### config.mk
export PLATFORM = ihp-sg13g2
export DESIGN_NAME = fetch_redirect_ctrl
export DESIGN_NICKNAME = d
export VERILOG_FILES = /design/src/rtl/fetch_redirect_ctrl_pkg.sv /design/src/rtl/fetch_redirect_ctrl_mispred_check.sv /design/src/rtl/fetch_redirect_ctrl.sv
export SDC_FILE = /design/constraint.sdc
export NUM_CORES = 1
export LEC_CHECK = 0
export BUFFER_PORTS_ARGS = -buffer_cell sg13g2_buf_2
export CAP_MARGIN = 15
export CORE_UTILIZATION = 33
export CTS_BUF_LIST = sg13g2_buf_4
export CTS_CLUSTER_DIAMETER = 120
export DETAILED_ROUTE_END_ITERATION = 12
export GPL_TIMING_DRIVEN = 0
export PLACE_DENSITY_LB_ADDON = 0.15
export SYNTH_ARGS = -nofsm -noshare
export SYNTH_HDL_FRONTEND = slang
export SYNTH_SLANG_ARGS = --single-unit
### constraint.sdc
create_clock -name cpu_clk -period 2.6 [get_ports cpu_clk]
set_input_delay 0.52 -clock cpu_clk [delete_from_list [all_inputs] [get_ports cpu_clk]]
set_output_delay 0.52 -clock cpu_clk [all_outputs]
set_load 0.01 [all_outputs]
### src/rtl/fetch_redirect_ctrl_pkg.sv
// rtl/fetch_redirect_ctrl_pkg.sv - shared front-end redirect constants
// Sequencer states and redirect_cause encodings used across the fetch redirect path.
package fetch_redirect_ctrl_pkg;

   localparam int ADDR_W_DEF = 32;

   localparam logic [1:0] ST_IDLE  = 2'd0;
   localparam logic [1:0] ST_DRAIN = 2'd1;
   localparam logic [1:0] ST_ISSUE = 2'd2;

   localparam logic [1:0] CAUSE_NONE    = 2'd0;
   localparam logic [1:0] CAUSE_EXCP    = 2'd1;
   localparam logic [1:0] CAUSE_MISPRED = 2'd2;
   localparam logic [1:0] CAUSE_BPU     = 2'd3;

endpackage

### src/rtl/fetch_redirect_ctrl_mispred_check.sv
// rtl/fetch_redirect_ctrl_mispred_check.sv - per-slot mispredict detect and correct target
// Purely combinational; the top instantiates one per EX issue slot.
module mispred_check
   import fetch_redirect_ctrl_pkg::*;
#(
   parameter int ADDR_W = ADDR_W_DEF
) (
   input  logic              valid_i,
   input  logic              is_bj_i,
   input  logic [ADDR_W-1:0] pc_i,
   input  logic              pred_taken_i,
   input  logic [ADDR_W-1:0] pred_addr_i,
   input  logic              real_taken_i,
   input  logic [ADDR_W-1:0] real_addr_i,
   output logic              mispred_o,
   output logic [ADDR_W-1:0] target_o
);

   logic dir_wrong;
   logic addr_wrong;

   assign dir_wrong  = (real_taken_i != pred_taken_i);
   // A target mismatch only matters when the branch was actually taken.
   assign addr_wrong = real_taken_i & (real_addr_i != pred_addr_i);
   assign mispred_o  = valid_i & is_bj_i & (dir_wrong | addr_wrong);
   assign target_o   = real_taken_i ? real_addr_i : (pc_i + ADDR_W'(4));

endmodule

### src/rtl/fetch_redirect_ctrl.sv
// rtl/fetch_redirect_ctrl.sv - front-end redirect arbiter and flush/drain/issue sequencer
// Optional statistics counters are built when FETCH_REDIRECT_STAT_EN is defined.
module fetch_redirect_ctrl
   import fetch_redirect_ctrl_pkg::*;
#(
   parameter int ADDR_W = ADDR_W_DEF,
   parameter int CNT_W  = 32
) (
   input  logic                   cpu_clk,
   input  logic                   cpu_rst,
   input  logic                   excp_valid,
   input  logic [ADDR_W-1:0]      excp_pc,
   input  logic [1:0]             ex_valid,
   input  logic [1:0]             ex_is_bj,
   input  logic [1:0][ADDR_W-1:0] ex_pc,
   input  logic [1:0]             ex_pred_taken,
   input  logic [1:0][ADDR_W-1:0] ex_pred_addr,
   input  logic [1:0]             ex_real_taken,
   input  logic [1:0][ADDR_W-1:0] ex_real_addr,
   input  logic                   bpu_pred_taken,
   input  logic [ADDR_W-1:0]      bpu_pred_addr,
   input  logic                   icache_busy,
   input  logic                   icache_resp_valid,
   output logic                   redirect_valid,
   output logic [ADDR_W-1:0]      redirect_pc,
   output logic                   pc_flush,
   output logic                   ibuf_flush,
   output logic                   icache_discard,
   output logic                   fetch_stall,
   output logic [1:0]             redirect_cause,
   output logic [1:0]             bpu_update_en
`ifdef FETCH_REDIRECT_STAT_EN
   ,output logic [CNT_W-1:0]      excp_cnt
   ,output logic [CNT_W-1:0]      mispred_cnt
   ,output logic [CNT_W-1:0]      bpu_redir_cnt
`endif
);

   logic [1:0]              state_q, state_d;
   logic [ADDR_W-1:0]       target_q, target_d;
   logic [ADDR_W-1:0]       last_pc_q, last_pc_d;
   logic [1:0]              cause_q, cause_d;
   logic [1:0]              upd_q, upd_d;
   logic                    flush_q, flush_d;
   logic                    bpu_fire_q, bpu_fire_d;

   logic [1:0]              mis;
   logic [1:0][ADDR_W-1:0]  tgt;
   logic                    in_idle;
   logic                    acc_excp;
   logic                    acc_mis;
   logic                    acc_bpu;
   logic                    issue_fire;

   for (genvar s = 0; s < 2; s++) begin : g_chk
      mispred_check #(.ADDR_W(ADDR_W)) u_chk (
         .valid_i      (ex_valid[s]),
         .is_bj_i      (ex_is_bj[s]),
         .pc_i         (ex_pc[s]),
         .pred_taken_i (ex_pred_taken[s]),
         .pred_addr_i  (ex_pred_addr[s]),
         .real_taken_i (ex_real_taken[s]),
         .real_addr_i  (ex_real_addr[s]),
         .mispred_o    (mis[s]),
         .target_o     (tgt[s])
      );
   end

   assign in_idle  = (state_q == ST_IDLE);
   assign acc_excp = excp_valid;
   // Mispredict and BPU requests outside IDLE belong to the wrong path.
   assign acc_mis  = in_idle & (|mis) & ~excp_valid;
   assign acc_bpu  = in_idle & bpu_pred_taken & ~excp_valid & ~(|mis);
   // The first ISSUE cycle carries the flush; the redirect goes out on the next one.
   assign issue_fire = (state_q == ST_ISSUE) & ~flush_q & ~excp_valid;

   always_comb begin
      state_d    = state_q;
      target_d   = target_q;
      last_pc_d  = last_pc_q;
      cause_d    = cause_q;
      upd_d      = 2'b00;
      flush_d    = 1'b0;
      bpu_fire_d = 1'b0;

      case (state_q)
         ST_DRAIN: if (icache_resp_valid) state_d = ST_ISSUE;
         ST_ISSUE: if (!flush_q) state_d = ST_IDLE;
         default:  state_d = ST_IDLE;
      endcase

      if (issue_fire) last_pc_d = target_q;

      if (acc_excp) begin
         target_d = excp_pc;
         cause_d  = CAUSE_EXCP;
         flush_d  = 1'b1;
         state_d  = icache_busy ? ST_DRAIN : ST_ISSUE;
      end else if (acc_mis) begin
         target_d = mis[0] ? tgt[0] : tgt[1];
         cause_d  = CAUSE_MISPRED;
         flush_d  = 1'b1;
         upd_d    = mis[0] ? 2'b01 : 2'b10;
         state_d  = icache_busy ? ST_DRAIN : ST_ISSUE;
      end else if (acc_bpu) begin
         last_pc_d  = bpu_pred_addr;
         cause_d    = CAUSE_BPU;
         bpu_fire_d = 1'b1;
      end
   end

   always_ff @(posedge cpu_clk or posedge cpu_rst) begin
      if (cpu_rst) begin
         state_q    <= ST_IDLE;
         target_q   <= '0;
         last_pc_q  <= '0;
         cause_q    <= CAUSE_NONE;
         upd_q      <= 2'b00;
         flush_q    <= 1'b0;
         bpu_fire_q <= 1'b0;
      end else begin
         state_q    <= state_d;
         target_q   <= target_d;
         last_pc_q  <= last_pc_d;
         cause_q    <= cause_d;
         upd_q      <= upd_d;
         flush_q    <= flush_d;
         bpu_fire_q <= bpu_fire_d;
      end
   end

   assign redirect_valid = bpu_fire_q | issue_fire;
   assign redirect_pc    = issue_fire ? target_q : last_pc_q;
   assign pc_flush       = flush_q;
   assign ibuf_flush     = flush_q;
   assign icache_discard = (state_q == ST_DRAIN);
   assign fetch_stall    = (state_q == ST_DRAIN);
   assign redirect_cause = cause_q;
   assign bpu_update_en  = upd_q;

`ifdef FETCH_REDIRECT_STAT_EN
   logic [CNT_W-1:0] excp_cnt_q, mispred_cnt_q, bpu_redir_cnt_q;

   always_ff @(posedge cpu_clk or posedge cpu_rst) begin
      if (cpu_rst) begin
         excp_cnt_q      <= '0;
         mispred_cnt_q   <= '0;
         bpu_redir_cnt_q <= '0;
      end else begin
         if (acc_excp && excp_cnt_q != '1)     excp_cnt_q      <= excp_cnt_q + 1'b1;
         if (acc_mis && mispred_cnt_q != '1)   mispred_cnt_q   <= mispred_cnt_q + 1'b1;
         if (acc_bpu && bpu_redir_cnt_q != '1) bpu_redir_cnt_q <= bpu_redir_cnt_q + 1'b1;
      end
   end

   assign excp_cnt      = excp_cnt_q;
   assign mispred_cnt   = mispred_cnt_q;
   assign bpu_redir_cnt = bpu_redir_cnt_q;
`else
   logic unused_cnt_w;
   assign unused_cnt_w = (CNT_W > 0);
`endif

endmodule

== Word-level counts from Yosys, hierarchy flattened ==
Index checks and enable logic that the tools add are counted.

* Output and inout port bits: 41
* Register bits after elaboration: 72
* Input bits: 270

* Muxes and demuxes: 26
* $add $sub $neg: 2
* Reductions and logical operators: 5
* Bitwise gates (word level): 19
* Equality and inequality tests: 8

{| class="wikitable"
|+ Operator list
! cell !! number
|-
| 32-bit two-way mux || 9
|-
| 32-bit by 3-bit adder with 32-bit output (second input constant) || 2
|-
| 32-bit != test || 2
|-
| 2-bit two-way mux || 11
|-
| 1-bit AND || 13
|-
| 1-bit two-way mux || 5
|-
| 4-bit by 3-bit != test with 1-bit output (second input constant) || 1
|-
| 4-bit != test (second input constant) || 1
|-
| 2-bit one-hot mux with 2 select lines || 1
|-
| 1-bit NOT || 3
|-
| 1-bit OR || 3
|-
| 3-bit nonzero test || 1
|-
| 2-bit by 1-bit == test with 1-bit output (second input constant) || 1
|-
| 2-bit == test (second input constant) || 1
|-
| 2-bit zero test || 1
|-
| 1-bit != test || 2
|-
| 2-bit AND reduction || 1
|-
| 2-bit nonzero test || 1
|-
| 2-bit OR reduction || 1
|}

== Longest topological paths before layout ==
Gate-level depths: netlist (run 1).

* Depth after elaboration: 10
* Mapped depth: 10

== Modules after synthesis ==
Synthesis (run 1) repeated with hierarchy kept, for this count alone.

* Cells, all modules: 756
* Area, all modules: 11289.2 µm²

{| class="wikitable"
|+ Modules (own cells, without submodules)
! module !! area an instance (µm²) !! seq. area each (µm²) !! instances !! cells each
|-
| fetch_redirect_ctrl || 6934.6 || 3527.2 || 1 || 350
|-
| mispred_check || 2177.3 || 0.0 || 2 || 203
|}

== Least setup slack after synthesis (run 1) ==
Ideal clock, no wire load.

* Path kind: input-to-output
* Start point: input port excp_valid
* End point: output port redirect_pc[10]
* Buffers on the path: 3
* Required time: 2080 ps
* Arrival time: 1313 ps
* Slack: 767 ps
* Cell stages on the path: 6
* Cell sequence: buf_1 inv_1 nand3_1 buf_1 buf_1 mux2_1

* Longest elaborated chain between the ends: 3

{| class="wikitable"
|+ RTL lines
! element !! line !! RTL
|-
| from (decl) || fetch_redirect_ctrl.sv:11 || <nowiki>input logic excp_valid,</nowiki>
|-
| 1-bit NOT || fetch_redirect_ctrl.sv:75 || <nowiki>assign issue_fire = (state_q == ST_ISSUE) & ~flush_q & ~excp_valid;</nowiki>
|-
| 1-bit AND || fetch_redirect_ctrl.sv:75 ||
|-
| 32-bit two-way mux || fetch_redirect_ctrl.sv:133 || <nowiki>assign redirect_pc = issue_fire ? target_q : last_pc_q;</nowiki>
|-
| to (decl) || fetch_redirect_ctrl.sv:25 || <nowiki>output logic [ADDR_W-1:0] redirect_pc,</nowiki>
|}

Every way passes these cells.

== Worst setup path in the final report (run 1) ==
* Start point: input port excp_valid
* End point: output port redirect_pc[26]

The elaborated chain is that of the path after synthesis.

==> results.ini, run 1 <==
[outcome]
outcome=complete, but fails checks
violations=fanout limit

[floorplanning]
die_area_mm2=0.0484
core_area_mm2=0.0335
n_tap_cell=0
rows=48
die_w_um=220
die_height_um=220
ios=311
start_util=0.337

[timing]
drv_fanout=1
relSlewSlack=0.818
fin_skew_ns=0.00762
post-route-period-util=0.899
hold_viol=0
setup_violations=0
rsz0062_at_grt=no
maxSlewViolCount=0
worst_slew_pin_slew_ns=0.455
period_needed_ns=2.34
max_freq_ghz=0.428

[synth]
synth_ff_type=dfrbpq_1
yosysMostFrequentCell=mux2_1
ys_types=29
synth_warnings=1
synth.area.mux_share=0.152
synth_top_area_cell=dfrbpq_1
synth_area_leaders=dfrbpq_1, mux2_1, xnor2_1
synth_seq_area_share=0.312
synth_seq_cells=72
synth_area_mm2=0.0113
synthSimpleGateAreaFrac=0.217
synth_commonest_cells=mux2_1, xnor2_1, dfrbpq_1
synth_compound_area_frac=0.121
netlist.area_leader.share=0.312
synth_cells=760
synth_xor_area_frac=0.143
syn-num-nets=1030
syn_avg_cell_area_um2=14.9
synth_comb_area_leader=simple AND/OR/NAND/NOR gates

[placement]
dp_hpwl_um=35000
gp_congestion=0.604
port_buffers=305
place_area_mm2=0.0144

[clock_tree]
root_buffer=buf_4
cts.path.max_buffers=2
postCtsSetupRepairBufs=0
hold_buffers=0
clock_sinks=72
clock_latency_ns=0.29
path_clk_slew_ns=0.04
cts_resized=0
htree_levels=4
cts_inserted_buffers=17
cts_tree=done

[cells_and_area]
num-fill-cells=2208
multi_input_area_mm2=0.00716
ff_latch_area_mm2=0.00353
n_antenna_cell=0
drive_above_1_share=0.295
area_growth_pct=30.5
fin_area_mm2=0.0148
fin_nets=1408
layout.core_utilization=0.440

[setup_path]
cp_cell_sequence=buf_1 > inv_1 > nand3_1 > buf_1 > buf_1 > buf_1 > mux2_1 > buf_2
reg2reg_setup_slack_ns=1.04
path_common_cell=buf_1
crit_fanout=8
end_kind=primary output
max_stage_delay_ns=0.25
cp_data_arrival_time_ns=1.82
slowest_stage=buf_1
required_ns=2.08
startpoint_type=input pin
setup.worst_path.class=in2out

[routing]
drtAntennaViolNets=0
first_iter_violations=293
drc_errors=0
drtPass1Iterations=5
via_per_inst=5.85
wirelength_um=39400
wl_per_cell_um=34.5
via_count=6696

[power]
irDropWorstVdd_mv=3.69
pwr_density_cell_mw_per_mm2=232
leakagePower_nw=1230

[job]
drv_cap=0

[grt]
gr-total-overflow=0
grt_pass1_wl_um=55900
grt_max_degree=17
grt_pass1_vias=7338
antenna_found_initial=0
grt_usage=0.107

[hold_path]
min_path_type=reg2reg

[power breakdown]
group | switching [mW] | internal, mW
clock | 0.256 | 0.247
sequential | 0.0574 | 1.82
combinational | 0.485 | 0.561
[final cells by class]
cell class / count / area share
Clock buffer: 17 / 0.0167
Multi-Input combinational cell: 609 / 0.485
Timing Repair Buffer: 359 / 0.214
Inverter: 18 / 0.00664
Sequential cell: 72 / 0.239
Clock inverter: 8 / 0.00295
Buffer: 61 / 0.0355
[sequential cells by signal, summed over array words and instances (netlist names)]
signal	flops
redirect_cause	2
state_q	2
target_q	32
ibuf_flush	1
bpu_fire_q	1
last_pc_q	32
bpu_update_en	2
[cells in the final DEF, fill, tap and decap left out, drive strengths merged, types with 36 or more instances in the layout]
cell type and n:
buf 437, mux2 95, xnor2 78, dfrbpq 72, a21oi 54, o21ai 40, and2 38, nand2 36
nor2 36
[worst paths after layout]
path	from	endpoint	depth (start not counted)
max in group asynchronous	cpu_rst	target_q[3]	5
worst min-delay path	redirect_cause[1]	redirect_cause[1]	2
worst min register to register	redirect_cause[1]	redirect_cause[1]	2
worst max register to register	state_q[1]	target_q[24]	10
worst max-delay path	excp_valid	redirect_pc[26]	8
min in group asynchronous	cpu_rst	target_q[30]	3
[per-layer routing]
metal	GRT usage	vias to the layer above	wire length, um
Metal1	-	3495	-
Metal4	0.00227	2	1130
Metal5	0	-	2
Metal2	0.242	3068	19000
Metal3	0.187	131	19300
[through the flow]
stage | total power, mW | setup TNS [ns] | setup slack, ns | instances | hold WS (ns)
2_1_floorplan | 2.44 | 0 | 0.618 | 760 | 0.290
3_3_place_gp | 2.92 | -0.310 | -0.0136 | 1065 | 0.316
3_5_place_dp | 2.94 | -1.79 | -0.0853 | 1117 | 0.321
4_1_cts | 3.45 | 0 | 0.208 | 1142 | 0.333
5_1_grt | 3.59 | 0 | 0.0350 | 1144 | 0.372
6_report | 3.42 | 0 | 0.264 | 1144 | 0.335
[critical path: cells and delay by family]
family / cells / cell delay, ns
muxes: 1 / 0.24
buffers and inverters: 6 / 1.00
and+or+nand+nor: 1 / 0.06
[logic make-up after synthesis]
group	after synthesis
compound gates	137
xor+xnor	111
buf+inv	79
flops	72
mux	95
simple gates	266
Power figures use the tool's default switching activity.
==> run 2, diff against run 1 <==
--- a/config.mk
+++ b/config.mk
@@ -7,12 +7,13 @@
 export LEC_CHECK = 0
 export BUFFER_PORTS_ARGS = -buffer_cell sg13g2_buf_2
 export CAP_MARGIN = 15
-export CORE_UTILIZATION = 33
-export CTS_BUF_LIST = sg13g2_buf_4
+export CORE_UTILIZATION = 35
+export CTS_BUF_LIST = sg13g2_buf_8
 export CTS_CLUSTER_DIAMETER = 120
 export DETAILED_ROUTE_END_ITERATION = 12
 export GPL_TIMING_DRIVEN = 0
 export PLACE_DENSITY_LB_ADDON = 0.15
+export SKIP_LAST_GASP = 1
 export SYNTH_ARGS = -nofsm -noshare
 export SYNTH_HDL_FRONTEND = slang
 export SYNTH_SLANG_ARGS = --single-unit
==> run 2 against run 1 <==
  * Flip-flop and latch count unchanged
  * The run still ends with fanout limit unresolved
  * Power up 8.5%
  * Largest power group unchanged
  * First-iteration DRC count up 15%
  * Wire length down 0.78%
  * Sequential power about the same
  * Critical endpoint is now last_pc_q[25]
  * Count of clock-buffer cells in the layout unchanged
==> results.ini, run 2 (synthesized netlist as in run 1, its figures left out) <==
[outcome]
outcome=complete, but fails checks
violations=fanout limit

[timing]
finalSetupTns_ns=0
max_freq_ghz=0.414
holdWs_ns=0.324
hold_viol=0
worst_slew_pin_slew_ns=0.487
setup_violations=0
relSlewSlack=0.806
period_needed_ns=2.41
maxSlewViolCount=0
post-route-period-util=0.929
fin_skew_ns=0.00419
drv_fanout=1
finalWorstSetupSlack_ns=0.185
rsz0062_at_grt=no

[cells_and_area]
drive_above_1_share=0.297
n_antenna_cell=0
fin_nets=1406
layout_common_cells=buf_2, buf_1, mux2_1, xnor2_1, dfrbpq_1
area_growth_pct=31.8
top_regs=last_pc_q (32), target_q (32)
layout_commonest_cell=buf_2

[routing]
drc_errors=0
drtPass1Iterations=5
drtAntennaViolNets=0
first_iter_violations=337
wirelength_um=39100
wl_per_cell_um=34.3
via_count=6763
via_per_inst=5.92

[placement]
port_buffers=305
gp_congestion=0.603
dp_hpwl_um=34500
dp_slack_ns=-0.0933

[floorplanning]
die_area_mm2=0.0461
die_height_um=215
die_w_um=215
start_util=0.355
rows=47
core_area_mm2=0.0318
ios=311
n_tap_cell=0

[setup_path]
crit_fanout=8
end_kind=flip-flop
cp_cell_sequence=buf_2 > xnor2_1 > nand4_1 > nor4_1 > nand4_1 > buf_4 > buf_1 > a22oi_1 > nand3_1 > buf_4 > buf_8 > buf_1 > mux2_1
required_ns=2.71
cp_num_buf_inv=6
startpoint_type=input pin
cp_data_arrival_time_ns=2.53
setup.worst_path.class=in2reg
cp_top_family=buffers and inverters
max_stage_delay_ns=0.22
slowest_stage=nor4_1

[grt]
grt_pass1_wl_um=55000
antenna_found_initial=0
grt_max_degree=17
grt_pass1_vias=7326
grt_usage=0.111
gr-total-overflow=0

[clock_tree]
root_buffer=buf_8
clock_sinks=72
cts.path.max_buffers=2
cts_tree=done
path_clk_slew_ns=0.03
htree_levels=4
cts_inserted_buffers=17
clock_latency_ns=0.23
hold_buffers=0
postCtsSetupRepairBufs=0

[job]
drv_cap=0

[power]
total_power_mw=3.72
leakagePower_nw=1130
pwr_density_cell_mw_per_mm2=249
irDropWorstVdd_mv=4.17

[hold_path]
min_path_type=reg2reg

==> run 2: cell count changes in the layout (fill, tap and decap cells not counted) <==
cell	previous run	this run
buf_1	100	97
buf_2	315	316
buf_8	3	20
buf_4	19	2
==> run 2: repair_timing <==
item,CTS,global route
gates resized for setup,0,1
endpoints found under the setup margin,0,5
endpoints found under the hold margin,0,0
==> run 2: worst paths after layout <==
check | startpoint | endpoint | slack (ns) | cells after the start
worst max-delay path | ex_real_addr[10] | last_pc_q[25] | 0.19 | 13
worst min-delay path | target_q[3] | target_q[3] | 0.32 | 2
worst max register to register | state_q[1] | target_q[7] | 1.06 | 10
worst min register to register | target_q[3] | target_q[3] | 0.32 | 2
max in group asynchronous | cpu_rst | target_q[3] | 1.34 | 5
min in group asynchronous | cpu_rst | target_q[30] | 0.69 | 3
==> run 2: area by class of cell <==
type	count	area (um^2)
multi-input combinational	609	7160
fill	2014	16900
timing repair buffer	357	3150
inverter	18	98.0
clock buffer	17	401
clock inverter	8	43.5
sequential	72	3530
buffer	61	524
==> run 2: report_power, final <==
group / switching (mW) / total [mW] / internal [mW]
Sequential: 0.0555 / 1.88 / 1.82
Clock: 0.311 / 0.797 / 0.484
Combinational: 0.482 / 1.04 / 0.561
==> run 2: metal layers <==
layer,up-vias,track usage,routed length [um]
Metal5,-,0,0
Metal1,3486,-,-
Metal3,135,0.194,19000
Metal2,3142,0.252,19500
Metal4,0,0.00163,703
==> run 2: stage by stage <==
stage | instances | area (um^2) | util
final | 1142 | 14900 | 0.468
after global routing | 1142 | 14900 | 0.468
after detailed placement | 1117 | 14400 | 0.454
after global placement | 1065 | 14100 | 0.442
after floorplan | 760 | 11300 | -
after CTS | 1142 | 14900 | 0.468
==> run 2: worst min-delay path, delay by kind of cell, from the launching register on <==
family          cells  cell delay, ns
flops               1            0.18
compound gates      2            0.11
==> run 3, diff against run 2 <==
==> constraint.sdc (replaced) <==
create_clock -name cpu_clk -period 2.8 [get_ports cpu_clk]
set_input_delay 0.56 -clock cpu_clk [delete_from_list [all_inputs] [get_ports cpu_clk]]
set_output_delay 0.56 -clock cpu_clk [all_outputs]
set_load 0.01 [all_outputs]
==> run 3 against run 2 <==
  * The flow still finishes with violations (fanout limit)
  * First-iteration DRC count down 0.59%
  * Flip-flop and latch count unchanged
  * Critical path type is now in2out
  * Critical path depth decreased by 5
  * Largest power group unchanged
  * Design area hardly changed
  * Final cell count unchanged
  * Global-route usage is the same
  * Sequential share of layout area barely moved
  * Clock skew is essentially flat
==> results.ini, run 3 (synthesized netlist as in run 1, its figures left out) <==
[timing]
maxSlewViolCount=0
finalSetupTns_ns=0
drv_fanout=1
rsz0062_at_grt=no
relSlewSlack=0.807
post-route-period-util=0.877
period_needed_ns=2.46
fin_skew_ns=0.00410
max_freq_ghz=0.407
hold_viol=0
setup_violations=0
holdWs_ns=0.324
finalWorstSetupSlack_ns=0.343
worst_slew_pin_slew_ns=0.485

[floorplanning]
ios=311
start_util=0.355
n_tap_cell=0
die_area_mm2=0.0461
die_height_um=215
die_w_um=215
core_area_mm2=0.0318
rows=47

[cells_and_area]
layout_common_cells=buf_2, buf_1, mux2_1, xnor2_1, dfrbpq_1
layout.core_utilization=0.468
top_regs=last_pc_q (32), target_q (32)
n_antenna_cell=0
area_growth_pct=31.7
final_cells=1142
fin_nets=1406
layout_commonest_cell=buf_2
drive_above_1_share=0.296

[grt]
antenna_found_initial=0
grt_pass1_wl_um=55000
grt_max_degree=17
grt_pass1_vias=7326
gr-total-overflow=0
grt_usage=0.111

[outcome]
outcome=complete, but fails checks
violations=fanout limit

[clock_tree]
hold_buffers=0
postCtsSetupRepairBufs=0
clock_sinks=72
cts_resized=0
cts_tree=done
cts.path.max_buffers=2
htree_levels=4
root_buffer=buf_8
clock_latency_ns=0.23
cts_inserted_buffers=17
path_clk_slew_ns=0.03

[setup_path]
crit_fanout=8
startpoint_type=input pin
end_kind=primary output
setup.worst_path.class=in2out
cp_data_arrival_time_ns=1.90
required_ns=2.24

[routing]
drc_errors=0
wl_per_cell_um=34.3
first_iter_violations=335
via_count=6765
wirelength_um=39100
drtPass1Iterations=5
via_per_inst=5.92
drtAntennaViolNets=0

[power]
pwr-share-clk=0.215
swShare=0.229
power.internal_mw=2.66
leakagePower_nw=1130
seqPwrFrac=0.505
switchingPower_mw=0.789
pwr_density_cell_mw_per_mm2=232
irDropWorstVdd_mv=3.87
p_comb_frac=0.281

[placement]
port_buffers=305
dp_cells=1117
dp_slack_ns=0.0667
dp_hpwl_um=34500
gp_congestion=0.603

[job]
drv_cap=0

[hold_path]
min_path_type=reg2reg

## run 3: cell count changes in the layout (fill, tap and decap cells not counted)
cell / before / now
buf_1: 97 / 98
buf_2: 316 / 315
## run 3: final cells by class
class	instances	area, um^2
clock inverter	8	43.5
fill	2014	16900
timing repair buffer	357	3140
multi-input combinational	609	7160
sequential	72	3530
inverter	18	98.0
buffer	61	524
clock buffer	17	401
## run 3: per-layer routing
metal / global-route usage / vias to the layer above / wire length (um)
Metal1: - / 3486 / -
Metal2: 0.252 / 3143 / 19400
Metal3: 0.194 / 136 / 19000
Metal4: 0.00163 / 0 / 724
Metal5: 0 / - / 0
## run 3: through the flow
stage | total power, mW | cell area, um^2
2_1_floorplan | 2.27 | 11300
5_1_grt | 3.60 | 14900
3_3_place_gp | 2.71 | 14100
6_report | 3.45 | 14900
4_1_cts | 3.47 | 14900
3_5_place_dp | 2.73 | 14400
## run 3: power by group through the flow
stage	clock, mW	sequential, mW	combinational [mW]
3_5_place_dp	0	1.76	0.971
2_1_floorplan	0	1.74	0.527
3_3_place_gp	0	1.76	0.948
5_1_grt	0.788	1.76	1.05
4_1_cts	0.749	1.74	0.978
6_report	0.740	1.74	0.969
## run 3: critical path, cell delays in order
cell	delay, ns
buf_1	0.19
inv_1	0.13
nand3_1	0.07
buf_1	0.18
buf_1	0.17
buf_1	0.26
mux2_1	0.24
buf_2	0.09
## run 3: path summary, 6_finish.rpt
check	from	endpoint	cells past startpoint	slack, ns
min	target_q[3]	target_q[3]	2	0.32
min reg2reg	target_q[3]	target_q[3]	2	0.32
max in group asynchronous	cpu_rst	target_q[3]	5	1.50
max	excp_valid	redirect_pc[26]	8	0.34
min in group asynchronous	cpu_rst	target_q[30]	3	0.72
max reg2reg	state_q[1]	target_q[7]	10	1.21
